<file path="src/rtl/panel_cmd_sequencer.sv">
// Front-panel command sequencer: operator selects clear/write/read, enters fields
// nibble by nibble, then the block runs valid/ready transactions to the memory controller.
module panel_cmd_sequencer #(
    parameter int          ADDR_W   = 25,
    parameter int          DATA_W   = 16,
    parameter int          NSW      = 4,
    parameter logic [31:0] CLR_LAST = 32'((64'd1 << ADDR_W) - 64'd1)
) (
    input  logic              clk,
    input  logic              rst_n,
    input  logic [1:0]        button,
    input  logic [NSW-1:0]    sw,
    input  logic              mem_ready,
    input  logic              mem_done,
    input  logic [DATA_W-1:0] mem_rd_data,
    output logic              cmd_valid,
    output logic [1:0]        mem_cmd,
    output logic [ADDR_W-1:0] mem_addr,
    output logic [DATA_W-1:0] mem_wr_data,
    output logic              busy,
    output logic [31:0]       disp_data
);
    localparam int W  = 4 * NSW;
    localparam int AP = (ADDR_W + W - 1) / W;
    localparam int DP = (DATA_W + W - 1) / W;
    localparam logic [3:0]        LAST_RD   = 4'(AP - 1);
    localparam logic [3:0]        LAST_WR   = 4'(AP + DP - 1);
    localparam logic [3:0]        LAST_SHOW = 4'(DP - 1);
    localparam logic [3:0]        FIRST_DP  = 4'(AP);
    localparam logic [23:0]       WIN_MASK  = 24'((64'd1 << W) - 64'd1);
    localparam logic [ADDR_W-1:0] CLR_END   = CLR_LAST[ADDR_W-1:0];

    typedef enum logic [2:0] {
        S_SELECT, S_ENTRY, S_ISSUE, S_WAIT, S_SHOW, S_CLR_ISSUE, S_CLR_WAIT
    } state_t;

    // Increment each rising nibble of the page modulo its in-field width; no carry between nibbles.
    function automatic logic [63:0] incPage(input logic [63:0] f, input int base, input int fw,
                                            input logic [NSW-1:0] rise);
        logic [63:0] v;
        logic [3:0]  n;
        int          pos;
        v = f;
        for (int i = 0; i < NSW; i++) begin
            pos = base + 4 * i;
            if (rise[i] && pos >= 0 && pos < fw) begin
                n = 4'(v >> pos) + 4'd1;
                for (int k = 0; k < 4; k++)
                    if (pos + k < fw) v[6'(pos + k)] = n[k];
            end
        end
        return v;
    endfunction

    function automatic logic [23:0] pageWin(input logic [63:0] f, input int p);
        return 24'(f >> (p * W)) & WIN_MASK;
    endfunction

    state_t              r_state;
    logic [1:0]          r_cmd;
    logic [3:0]          r_page;
    logic [ADDR_W-1:0]   r_addr;
    logic [DATA_W-1:0]   r_data;
    logic [DATA_W-1:0]   r_rd;
    logic                r_abort_pend;
    logic [1:0]          r_btn, r_btn_prev;
    logic [NSW-1:0]      r_sw, r_sw_prev;
    logic                r_cmd_valid, r_busy;
    logic [1:0]          r_mem_cmd;
    logic [ADDR_W-1:0]   r_mem_addr;
    logic [DATA_W-1:0]   r_mem_wr_data;

    logic                w_abort, w_next, w_exec;
    logic [NSW-1:0]      w_sw_rise;
    logic [3:0]          w_last_entry;
    logic [ADDR_W-1:0]   w_addr_inc;
    logic [DATA_W-1:0]   w_data_inc;
    logic [1:0]          w_phase;
    logic [3:0]          w_page_disp;
    logic [23:0]         w_window;

    assign w_abort      = (r_btn == 2'b11) && (r_btn_prev != 2'b11);
    assign w_next       = r_btn[0] & ~r_btn_prev[0] & ~w_abort;
    assign w_exec       = r_btn[1] & ~r_btn_prev[1] & ~w_abort;
    assign w_sw_rise    = r_sw & ~r_sw_prev;
    assign w_last_entry = (r_cmd == 2'b01) ? LAST_WR : LAST_RD;
    assign w_addr_inc   = ADDR_W'(incPage(64'(r_addr), int'(r_page) * W, ADDR_W, w_sw_rise));
    assign w_data_inc   = DATA_W'(incPage(64'(r_data), (int'(r_page) - AP) * W, DATA_W, w_sw_rise));

    always_comb begin
        w_phase     = 2'd2;
        w_page_disp = 4'd0;
        w_window    = 24'd0;
        case (r_state)
            S_SELECT: w_phase = 2'd0;
            S_ENTRY: begin
                w_phase     = 2'd1;
                w_page_disp = r_page;
                w_window    = (r_page < FIRST_DP) ? pageWin(64'(r_addr), int'(r_page))
                                                  : pageWin(64'(r_data), int'(r_page) - AP);
            end
            S_SHOW: begin
                w_phase     = 2'd3;
                w_page_disp = r_page;
                w_window    = pageWin(64'(r_rd), int'(r_page));
            end
            default: w_phase = 2'd2;
        endcase
    end

    assign cmd_valid   = r_cmd_valid;
    assign mem_cmd     = r_mem_cmd;
    assign mem_addr    = r_mem_addr;
    assign mem_wr_data = r_mem_wr_data;
    assign busy        = r_busy;
    assign disp_data   = {r_cmd, w_phase, w_page_disp, w_window};

    // A transfer wins over an abort sampled in the same cycle: the controller already owns it.
    always_ff @(posedge clk or negedge rst_n) begin
        if (!rst_n) begin
            r_state       <= S_SELECT;
            r_cmd         <= 2'b00;
            r_page        <= 4'd0;
            r_addr        <= '0;
            r_data        <= '0;
            r_rd          <= '0;
            r_abort_pend  <= 1'b0;
            r_btn         <= 2'b00;
            r_btn_prev    <= 2'b00;
            r_sw          <= '0;
            r_sw_prev     <= '0;
            r_cmd_valid   <= 1'b0;
            r_busy        <= 1'b0;
            r_mem_cmd     <= 2'b11;
            r_mem_addr    <= '0;
            r_mem_wr_data <= '0;
        end else begin
            r_btn      <= button;
            r_btn_prev <= r_btn;
            r_sw       <= sw;
            r_sw_prev  <= r_sw;
            case (r_state)
                S_SELECT: begin
                    r_abort_pend <= 1'b0;
                    if (w_exec) begin
                        r_addr <= '0;
                        r_data <= '0;
                        r_page <= 4'd0;
                        if (r_cmd == 2'b00) begin
                            r_state       <= S_CLR_ISSUE;
                            r_cmd_valid   <= 1'b1;
                            r_mem_cmd     <= 2'b00;
                            r_mem_addr    <= '0;
                            r_mem_wr_data <= '0;
                            r_busy        <= 1'b1;
                        end else begin
                            r_state <= S_ENTRY;
                        end
                    end else if (w_next) begin
                        r_cmd <= (r_cmd == 2'b10) ? 2'b00 : r_cmd + 2'd1;
                    end
                end
                S_ENTRY: begin
                    if (w_abort) begin
                        r_state <= S_SELECT;
                        r_page  <= 4'd0;
                    end else if (w_exec) begin
                        if (r_page == w_last_entry) begin
                            r_state       <= S_ISSUE;
                            r_cmd_valid   <= 1'b1;
                            r_mem_cmd     <= r_cmd;
                            r_mem_addr    <= r_addr;
                            r_mem_wr_data <= (r_cmd == 2'b01) ? r_data : '0;
                            r_busy        <= 1'b1;
                        end else begin
                            r_page <= r_page + 4'd1;
                        end
                    end else if (r_page < FIRST_DP) begin
                        r_addr <= w_addr_inc;
                    end else begin
                        r_data <= w_data_inc;
                    end
                end
                S_ISSUE, S_CLR_ISSUE: begin
                    if (mem_ready) begin
                        r_state      <= (r_state == S_ISSUE) ? S_WAIT : S_CLR_WAIT;
                        r_cmd_valid  <= 1'b0;
                        r_mem_cmd    <= 2'b11;
                        r_abort_pend <= w_abort;
                    end else if (w_abort) begin
                        r_state     <= S_SELECT;
                        r_cmd_valid <= 1'b0;
                        r_mem_cmd   <= 2'b11;
                        r_busy      <= 1'b0;
                    end
                end
                S_WAIT: begin
                    if (mem_done) begin
                        r_busy       <= 1'b0;
                        r_abort_pend <= 1'b0;
                        if (r_abort_pend || w_abort || r_cmd != 2'b10) begin
                            r_state <= S_SELECT;
                        end else begin
                            r_rd    <= mem_rd_data;
                            r_page  <= 4'd0;
                            r_state <= S_SHOW;
                        end
                    end else if (w_abort) begin
                        r_abort_pend <= 1'b1;
                    end
                end
                S_SHOW: begin
                    if (w_abort) begin
                        r_state <= S_SELECT;
                        r_page  <= 4'd0;
                    end else if (w_exec) begin
                        if (r_page == LAST_SHOW) begin
                            r_state <= S_SELECT;
                            r_page  <= 4'd0;
                        end else begin
                            r_page <= r_page + 4'd1;
                        end
                    end
                end
                S_CLR_WAIT: begin
                    if (mem_done) begin
                        if (r_abort_pend || w_abort || r_addr == CLR_END) begin
                            r_state      <= S_SELECT;
                            r_busy       <= 1'b0;
                            r_abort_pend <= 1'b0;
                        end else begin
                            r_addr        <= r_addr + 1'b1;
                            r_state       <= S_CLR_ISSUE;
                            r_cmd_valid   <= 1'b1;
                            r_mem_cmd     <= 2'b00;
                            r_mem_addr    <= r_addr + 1'b1;
                            r_mem_wr_data <= '0;
                        end
                    end else if (w_abort) begin
                        r_abort_pend <= 1'b1;
                    end
                end
                default: r_state <= S_SELECT;
            endcase
        end
    end
endmodule

</file>
<file path="config.mk">
export PLATFORM = asap7
export DESIGN_NAME = panel_cmd_sequencer
export DESIGN_NICKNAME = d
export VERILOG_FILES = /design/src/rtl/panel_cmd_sequencer.sv
export SDC_FILE = /design/constraint.sdc
export NUM_CORES = 1
export LEC_CHECK = 0
export CORE_UTILIZATION = 64
export CORNER = WC
export DETAILED_ROUTE_END_ITERATION = 8
export DONT_BUFFER_PORTS = 1
export GPL_ROUTABILITY_DRIVEN = 0
export GPL_TIMING_DRIVEN = 0
export PLACE_DENSITY = 0.82
export SLEW_MARGIN = 30
export SYNTH_ARGS = -nofsm -noshare
export SYNTH_HDL_FRONTEND = slang
export SYNTH_SLANG_ARGS = --single-unit
</file>
<file path="constraint.sdc">
# times in ps, capacitances in fF
create_clock -name clk -period 630 [get_ports clk]
set_clock_uncertainty 20 [all_clocks]
set_input_delay 126 -clock clk [delete_from_list [all_inputs] [get_ports clk]]
set_output_delay 126 -clock clk [all_outputs]
set_load 10 [all_outputs]
</file>
=== After elaboration in Yosys (flattened, before gate mapping) ===
Cells that the tools add are included.

* Equality and inequality tests: 36
* Bitwise operators: 11
* Multiplexer cells: 249
* Magnitude comparators: 105
* Reductions and logical operators: 73
* Div/mod/pow operators: 0
* Shift-type cells: 9
* $add $sub $neg: 42
* $mul: 0

{| class="wikitable"
|+ Operators with widths
! kind !! count
|-
| $mux W64 || 60
|-
| $bwmux W64 || 32
|-
| $lt A32 B6 Y1 const B || 28
|-
| $mux W25 || 13
|-
| $add A32 B3 Y32 const B || 8
|-
| $lt A6 B8 Y1 const B || 32
|-
| $mux W16 || 15
|-
| $ge A6 B1 Y1 const B || 32
|-
| $shr A64 B32 Y4 || 3
|-
| $shr A64 B9 Y4 || 3
|-
| $demux W1 S6 || 30
|-
| $pmux W25 S3 || 2
|-
| $add A32 B2 Y32 const B || 4
|-
| $ge A32 B1 Y1 const B || 4
|-
| $add A32 B5 Y32 const B || 2
|-
| $pmux W16 S2 || 2
|-
| $add A9 B2 Y10 const B || 6
|-
| $logic_and A1 B1 Y1 || 49
|-
| $mux W1 || 49
|-
| $pmux W16 S3 || 1
|-
| $mux W3 || 15
|-
| $mux W4 || 10
|-
| $add A4 B1 Y4 const B || 9
|-
| $ne A2 B2 Y1 const B || 18
|-
| other kinds (52) || 98
|}

* Memories kept: 0
* Bits in latches: 0
* Input port bits: 26
* Memory bits (writable): 0
* Memory bits (read-only): 0
* Flip-flop bits (word level): 124

=== Longest topological paths before layout ===
Gate-level depths: netlist of the first run.

* Depth in word-level cells: 63
* Mapped depth: 10
* Gate-level depth less buffers: 6

=== Worst setup path after synthesis of the first run ===
No wires, ideal clock.

* Path type: reg-to-output
* Start: register r_state[2]
* End: output disp_data[12]
* Stages on the path, launching flop included: 8
* Slack: 32.2 ps
* Arrival time: 451.8 ps
* Required time: 484.0 ps
* Path through: DFFASRHQNx1 -> BUFx3 -> AND2x2 -> NAND2x1 -> BUFx2 -> BUFx2 -> OA33x2 -> OAI21x1

* Word-level cells in the longest chain between the ends: 2
* Elaborated cells between the ends (all ways): 3
* Those cells by class: 2 x eq/ne; 1 x mux

{| class="wikitable"
|+ RTL lines
! what !! line !! source
|-
| start, declared || 59 || <nowiki>state_t r_state;</nowiki>
|-
| start signal, assigned || 186 || <nowiki>r_state <= (r_state == S_ISSUE) ? S_WAIT : S_CLR_WAIT;</nowiki>
|-
| $eq A3 B3 Y1 or $eq A3 B1 Y1 (tied branches) || 94 || <nowiki>case (r_state)</nowiki>
|-
| $pmux W16 S2 (*) || 94 ||
|-
| end, declared || 21 || <nowiki>output logic [31:0] disp_data</nowiki>
|}

Mark *: on every way between the ends. The rest lies on a longest branch, timed or not.

=== Worst setup path in the final report of the first run ===
* Start: register r_page[0]
* End: output disp_data[0]

* Word-level cells in the longest chain between the ends: 4
* Elaborated cells between the ends (all ways): 7
* Those cells by class: 1 x add/sub; 1 x order compare; 3 x shift; 2 x mux

{| class="wikitable"
|+ RTL lines
! what !! line !! source
|-
| start, declared || 61 || <nowiki>logic [3:0] r_page;</nowiki>
|-
| start signal, assigned || 176 || <nowiki>r_page <= r_page + 4'd1;</nowiki>
|-
| start signal, assigned || 221 || <nowiki>r_page <= r_page + 4'd1;</nowiki>
|-
| $sub A4 B2 Y5 || 100 || <nowiki>: pageWin(64'(r_data), int'(r_page) - AP);</nowiki>
|-
| $shr A16 B32 Y16 || 56 || <nowiki>return 24'(f >> (p * W)) & WIN_MASK;</nowiki>
|-
| $mux W16 || 99 || <nowiki>w_window = (r_page < FIRST_DP) ? pageWin(64'(r_addr), int'(r_page))</nowiki>
|-
| $pmux W16 S2 (*) || 94 ||
|}

Marks and branches as above.

==> results.cfg, run 1 <==
[run_status]
outcome = finished, violations left
violations = negative setup slack

[logic_synthesis]
synthArstFlopShare_pct = 100
synth_top_flop_cell = DFFASRHQNx1
synth_warnings = 1
ys_seq_area_share_pct = 36.8
synth.distinct_cells = 45
synth_area_leaders = DFFASRHQNx1 37%, OA21x2 5.8%, AO21x1 5.1%
synth_cells = 945
yosysTopAreaCell = DFFASRHQNx1
synth_area_um2 = 128
yosysTopAreaCellShare_pct = 36.8
synth-seq-cells = 124
postSynthAreaPerCell_um2 = 0.135

[routing]
detail-route-antenna-nets = 0
drc = 0
num_vias = 10668
routed_wl_um = 3310
dr.pass1.iters = 4
drt_iter0_markers = 243
via_per_inst = 8.17
wl_per_cell_um = 2.53

[die]
io_pins = 103
coreArea_um2 = 198
die-area_um2 = 260
die_width_um = 16.1
fp.dieH_um = 16.1
placement_rows = 52
start_util_pct = 64.5

[timing]
rsz0062_at_grt = true
post-route-period-util_pct = 107
min_period_ps = 675
hold_viol = 0
setup_ws_ps = -44.7
relSlewSlack_pct = 44.2
hold_slack_ps = 5.13
worst_pin_slew_ps = 178
fmaxAchievable_mhz = 1480
setup_viol = 20
slew_violations = 0

[global_routing]
gr-usage-m4_pct = 5.16
overflow = 0
grt_max_degree = 125
grtUsagem3_pct = 31.4
grt_util_m2_pct = 33.5
busiest_layer = M2
first_global_vias = 9191
track_usage_pct = 15.2
grt_pass1_wl_um = 4980

[placement]
post_dp_cell_area_um2 = 136
io_buffers = 0
dp_cells = 1179
place_ws_ps = -36.1
dp_hpwl_um = 2320

[setup_path]
setup.worst_path.end_class = output pin
crit_required_ps = 484
path_class = flop to output pin
cp.arrival_ps = 529
start_kind = flop
critPathMaxFanout = 5

[min_path]
hold_class = primary input to flop

[clock_network]
cts_tree = done
cts_root_buffer = BUFx4
numCtsBuffers = 17
clkLatencyLatePin_ps = 128
clock_sinks = 124
clkSlewWorstSetupHoldPaths_ps = 25
cts_buffer_depth = 2
cts.htree.levels = 4

[finish]
layout.nets = 1214
nFillCells = 951
drive_gt1_share_pct = 35.6
final_cells = 1305
n_antenna_cell = 0
fin_area_um2 = 154
layout_commonest_cell = BUFx2
multi_input_area_um2 = 69.9
mostFrequentLayoutCells = 134 x BUFx2, 124 x DFFASRHQNx1, 124 x TIEHIx1
regArea_um2 = 47.0
syn_to_final_growth_pct = 20.7

[power_and_ir_drop]
power.density_nw_per_um2 = 10000
p_leak_nw = 1730
irDropWorstVdd_v = 0.00358

[flow_run]
drv_cap = 0
-- synthesized netlist by cell type (2+ instances only) --
cell         count
AND2x2          31
AND3x1          23
AND4x1          14
AND4x2           2
AO21x1          74
AO221x1          3
AO22x1           2
AO31x2          22
AO32x1          14
AOI211x1         4
AOI21x1         27
AOI22x1          8
BUFx2           79
BUFx3            8
BUFx6f           6
DFFASRHQNx1    124
INVx1          103
NAND2x1         42
NAND3x1          3
NOR2x1          49
NOR3x1           4
OA211x2         13
OA21x2          73
OA222x2          2
OA22x2           7
OA31x2           5
OA33x2           5
OAI21x1         36
OAI22x1         31
OR2x2           13
OR3x1           53
OR4x1           34
OR5x1            8
XNOR2x2          6
XOR2x2           7
-- worst paths after layout --
| kind | from | slack, ps | cells past startpoint | endpoint |
|---|---|---|---|---|
| worst max register to register | r_cmd[0]$_DFFE_PN0P_ | 5 | 8 | mem_addr[10]$_DFFE_PN0P_ |
| worst max-delay path | r_page[0]$_DFFE_PN0P_ | -45 | 6 | disp_data[0] |
| min in group asynchronous | rst_n | 11 | 2 | r_addr[0]$_DFFE_PN0P_ |
| worst min-delay path | sw[2] | 5 | 2 | r_sw[2]$_DFF_PN0_ |
| worst min register to register | r_sw[0]$_DFF_PN0_ | 58 | 1 | r_sw_prev[0]$_DFF_PN0_ |
| max in group asynchronous | rst_n | 388 | 4 | r_rd[15]$_DFFE_PN0P_ |
-- registers in the layout (all words and copies together), names as in the netlist --
signal	flops
mem_addr	25
r_sw	4
r_page	4
r_state	3
busy	1
r_btn_prev	2
r_btn	2
cmd_valid	1
mem_cmd	2
r_addr	25
r_abort_pend	1
r_data	16
r_rd	16
r_sw_prev	4
mem_wr_data	16
r_cmd	2
-- power by group --
part / total [mW] / internal [mW] / switching (mW) / leakage [nW]
clock network: 0.198 / 0.105 / 0.0926 / 100
logic: 1.06 / 0.412 / 0.651 / 1350
registers: 0.283 / 0.251 / 0.0317 / 277
total: 1.54 / 0.768 / 0.775 / 1730
-- critical path: stages (launching register included) --
cell         delay [ps]
DFFASRHQNx1         122
BUFx6f               50
BUFx12f              28
AND2x4               28
AO21x2               44
OA22x2               43
OAI22x1              82
-- per-stage QoR --
step | TNS, ps | util [%] | total power, mW
2_1_floorplan | 0 | - | 1.13
3_3_place_gp | -638 | 68.9 | 1.22
3_5_place_dp | -782 | 68.9 | 1.23
4_1_cts | -451 | 77.0 | 1.52
5_1_grt | -770 | 77.8 | 1.58
6_report | -552 | 77.8 | 1.54
-- final cells by class --
class / count / area share [%]
Multi-Input combinational cell: 622 / 45.4
Sequential cell: 124 / 30.5
Timing Repair Buffer: 98 / 5.88
Buffer: 89 / 5.48
Tie cell: 132 / 3.75
Inverter: 104 / 3.05
Clock buffer: 18 / 2.32
Tap cell: 104 / 1.97
Clock inverter: 14 / 1.68
-- per-layer routing --
| layer | wire (um) | vias up | share of wire [%] |
|---|---|---|---|
| M7 | 0 | - | 0 |
| M6 | 0 | 0 | 0 |
| M5 | 124 | 0 | 3.8 |
| M4 | 534 | 160 | 16 |
| M3 | 1650 | 1088 | 50 |
| M2 | 1000 | 5725 | 30 |
| M1 | - | 3695 | - |
-- cells by family after synthesis --
logic type | after synthesis | synth area share [%]
adder cells (fa/ha/maj) | 1 | 0.103
flip-flops | 124 | 36.8
AO/OA/AOI/OAI | 329 | 31.6
AND/OR/NAND/NOR | 279 | 20.4
other | 2 | 0.0686
XOR/XNOR | 13 | 1.63
buffers and inverters | 197 | 9.32
-- timing repair --
action	in CTS	in global routing
cloned	2	0
endpoints found under the setup margin	59	30
setup buffers	53	7
hold buffers	30	4
pin swaps	33	10
endpoints found under the hold margin	147	37
Power figures use the tool's default switching activity.
==> run 2, diff against run 1 <==
- ABC_AREA: default -> 1
- GPL_TIMING_DRIVEN: 0 -> 1
==> run 2 against run 1 <==
Compared with the run above: total power is 22% lower; the flow still finishes with violations (negative setup slack); die area is 6.5% higher; final cell count is 10% higher; synthesized cell count is 16% higher; wire length is 4.5% lower; sequential power is 17% lower; critical path depth is 2 higher.
==> results.cfg, run 2 <==
[run_status]
outcome = finished, violations left
violations = negative setup slack

[finish]
syn_to_final_growth_pct = 16.7
mostFrequentLayoutCells = 171 x NAND2x1, 147 x INVx1, 139 x OAI21x1
n_antenna_cell = 0
layout.nets = 1344
layout_commonest_cell = NAND2x1
fin_area_um2 = 160
drive_gt1_share_pct = 24.6

[timing]
slew_violations = 0
rsz0062_at_grt = true
hold_viol = 0
post-route-period-util_pct = 106
setup_viol = 16
relSlewSlack_pct = 34.8
worst_pin_slew_ps = 209
fmaxAchievable_mhz = 1500
min_period_ps = 666
tns_ps = -360
setup_ws_ps = -35.9

[logic_synthesis]
synth_warnings = 1
synth_area_um2 = 137
synthTopCellsByCount = 177 x NAND2x1, 153 x INVx1, 139 x OAI21x1
synth-seq-cells = 124
ys_seq_area_share_pct = 34.3
yosysTopAreaCellShare_pct = 34.3
synth.distinct_cells = 34
synthArstFlopShare_pct = 100
yosysMostFrequentCell = NAND2x1
postSynthAreaPerCell_um2 = 0.125
synth_top_flop_cell = DFFASRHQNx1
yosysTopAreaCell = DFFASRHQNx1
synth_cells = 1094
synth_area_leaders = DFFASRHQNx1 34%, OAI21x1 12%, NAND2x1 11%

[power_and_ir_drop]
clockPowerShare_pct = 15.4
power.internal_mw = 0.559
irDropWorstVdd_v = 0.00277
pwr-share-seq_pct = 19.5
pwr-share-comb_pct = 65.1
swShare_pct = 53.5
power.density_nw_per_um2 = 7530
p_leak_nw = 1770
p_sw_mw = 0.645

[setup_path]
cp.arrival_ps = 520
path_class = flop to output pin
setup.worst_path.end_class = output pin
path_cells = BUFx3 > NAND2x2 > NOR2x2 > BUFx6f > AND2x4 > AO21x1 > AO32x1 > BUFx6f
max_stage_delay_ps = 108
cp_common_cell = BUFx6f
start_kind = flop
critPathMaxFanout = 6
cpMaxStageDelayCell = DFFASRHQNx1
crit_required_ps = 484

[clock_network]
clkLatencyLatePin_ps = 126
cts.htree.levels = 4
clkSlewWorstSetupHoldPaths_ps = 24
cts_tree = done
cts_buffer_depth = 2
clock_sinks = 124
cts_root_buffer = BUFx4
numCtsBuffers = 17

[routing]
dr.pass1.iters = 5
drt_iter0_markers = 254
detail-route-antenna-nets = 0
routed_wl_um = 3160
via_per_inst = 7.36
drc = 0
wl_per_cell_um = 2.20
num_vias = 10559

[die]
placement_rows = 53
fp.dieH_um = 16.6
start_util_pct = 65.7
die-area_um2 = 277
io_pins = 103
die_width_um = 16.6
coreArea_um2 = 209

[global_routing]
first_global_vias = 9168
grt_pass1_wl_um = 4860
track_usage_pct = 13.7
overflow = 0
grt_max_degree = 125

[placement]
io_buffers = 0
place_ws_ps = 42.7
post_dp_cell_area_um2 = 146
dp_hpwl_um = 2270

[flow_run]
drv_cap = 0

[min_path]
hold_class = primary input to flop
## run 2: cell count changes in the layout (fill, tap and decap cells not counted), moves of 27 or more
cell,before,now
OAI21x1,36,139
OR4x1,34,0
AOI21x1,27,63
OAI22x1,31,4
BUFx2,134,100
INVx1,99,147
NAND2x1,35,171
AO21x1,73,41
NAND3x1,2,34
## run 2: final timing paths
kind	startpoint	to	slack, ps	cells past startpoint
worst max-delay path	r_page[0]$_DFFE_PN0P_	disp_data[5]	-36	8
worst max register to register	r_state[1]$_DFFE_PN0P_	r_addr[4]$_DFFE_PN0P_	8	11
max in group asynchronous	rst_n	r_addr[1]$_DFFE_PN0P_	381	4
worst min register to register	r_sw[1]$_DFF_PN0_	r_sw_prev[1]$_DFF_PN0_	50	1
worst min-delay path	button[0]	r_btn[0]$_DFF_PN0_	6	2
min in group asynchronous	rst_n	mem_addr[13]$_DFFE_PN0P_	7	2
## run 2: repair_timing
item | 4_1_cts | 5_1_grt
pin swaps | 9 | 8
hold buffers | 30 | 1
hold endpoints to repair | 147 | 31
gates cloned | 3 | 0
endpoints found under the setup margin | 21 | 48
setup buffers | 33 | 10
## run 2: cell type report
class / instances / area [um^2]
Sequential cell: 124 / 47.0
Tie cell: 132 / 5.77
Tap cell: 106 / 3.09
Timing Repair Buffer: 144 / 13.9
Clock buffer: 21 / 3.99
Clock inverter: 9 / 0.773
Multi-Input combinational cell: 736 / 78.1
Fill cell: 1009 / 48.5
Inverter: 163 / 7.51
## run 2: logic make-up after synthesis
group / count (synthesis) / synth area share, %
AOI/OAI and AO/OA: 322 / 26.3
xor gates and xnor gates: 8 / 0.935
buffers and inverters: 232 / 9.78
DFF: 124 / 34.3
other: 2 / 0.0638
and+or+nand+nor: 406 / 28.6
## run 2: through the flow
| stage | cells | power [mW] | util (%) | hold WS (ps) |
|---|---|---|---|---|
| 5_1_grt | 1435 | 1.24 | 76.7 | 0.147 |
| 6_report | 1435 | 1.21 | 76.7 | 6.40 |
| 3_3_place_gp | 1326 | 0.935 | 70.0 | 50.7 |
| 4_1_cts | 1422 | 1.18 | 75.7 | 4.89 |
| 2_1_floorplan | 1224 | 0.874 | - | 49.5 |
| 3_5_place_dp | 1326 | 0.941 | 70.0 | 50.7 |
## run 2: worst max-delay path, delay by kind of cell, from the launching register on
kind | cells | cell delay (ps)
compound gates | 2 | 91
buf+inv | 3 | 119
flops | 1 | 108
simple gates | 3 | 74
## run 2: layer usage
| layer | track usage (%) | wire length (um) | share of wire, % |
|---|---|---|---|
| M2 | 32.3 | 1050 | 33 |
| M3 | 27.6 | 1570 | 50 |
| M4 | 4.86 | 482 | 15 |
| M5 | 2.18 | 55 | 1.7 |
| M6 | 0 | 0 | 0 |
| M7 | 0 | 0 | 0 |
## run 2: power by group through the flow
stage          registers [mW]  clock network, mW  logic [mW]
6_report                0.235              0.186       0.785
4_1_cts                 0.234              0.186       0.761
2_1_floorplan           0.235                  0       0.640
3_5_place_dp            0.239                  0       0.702
3_3_place_gp            0.238                  0       0.696
5_1_grt                 0.237              0.193       0.813
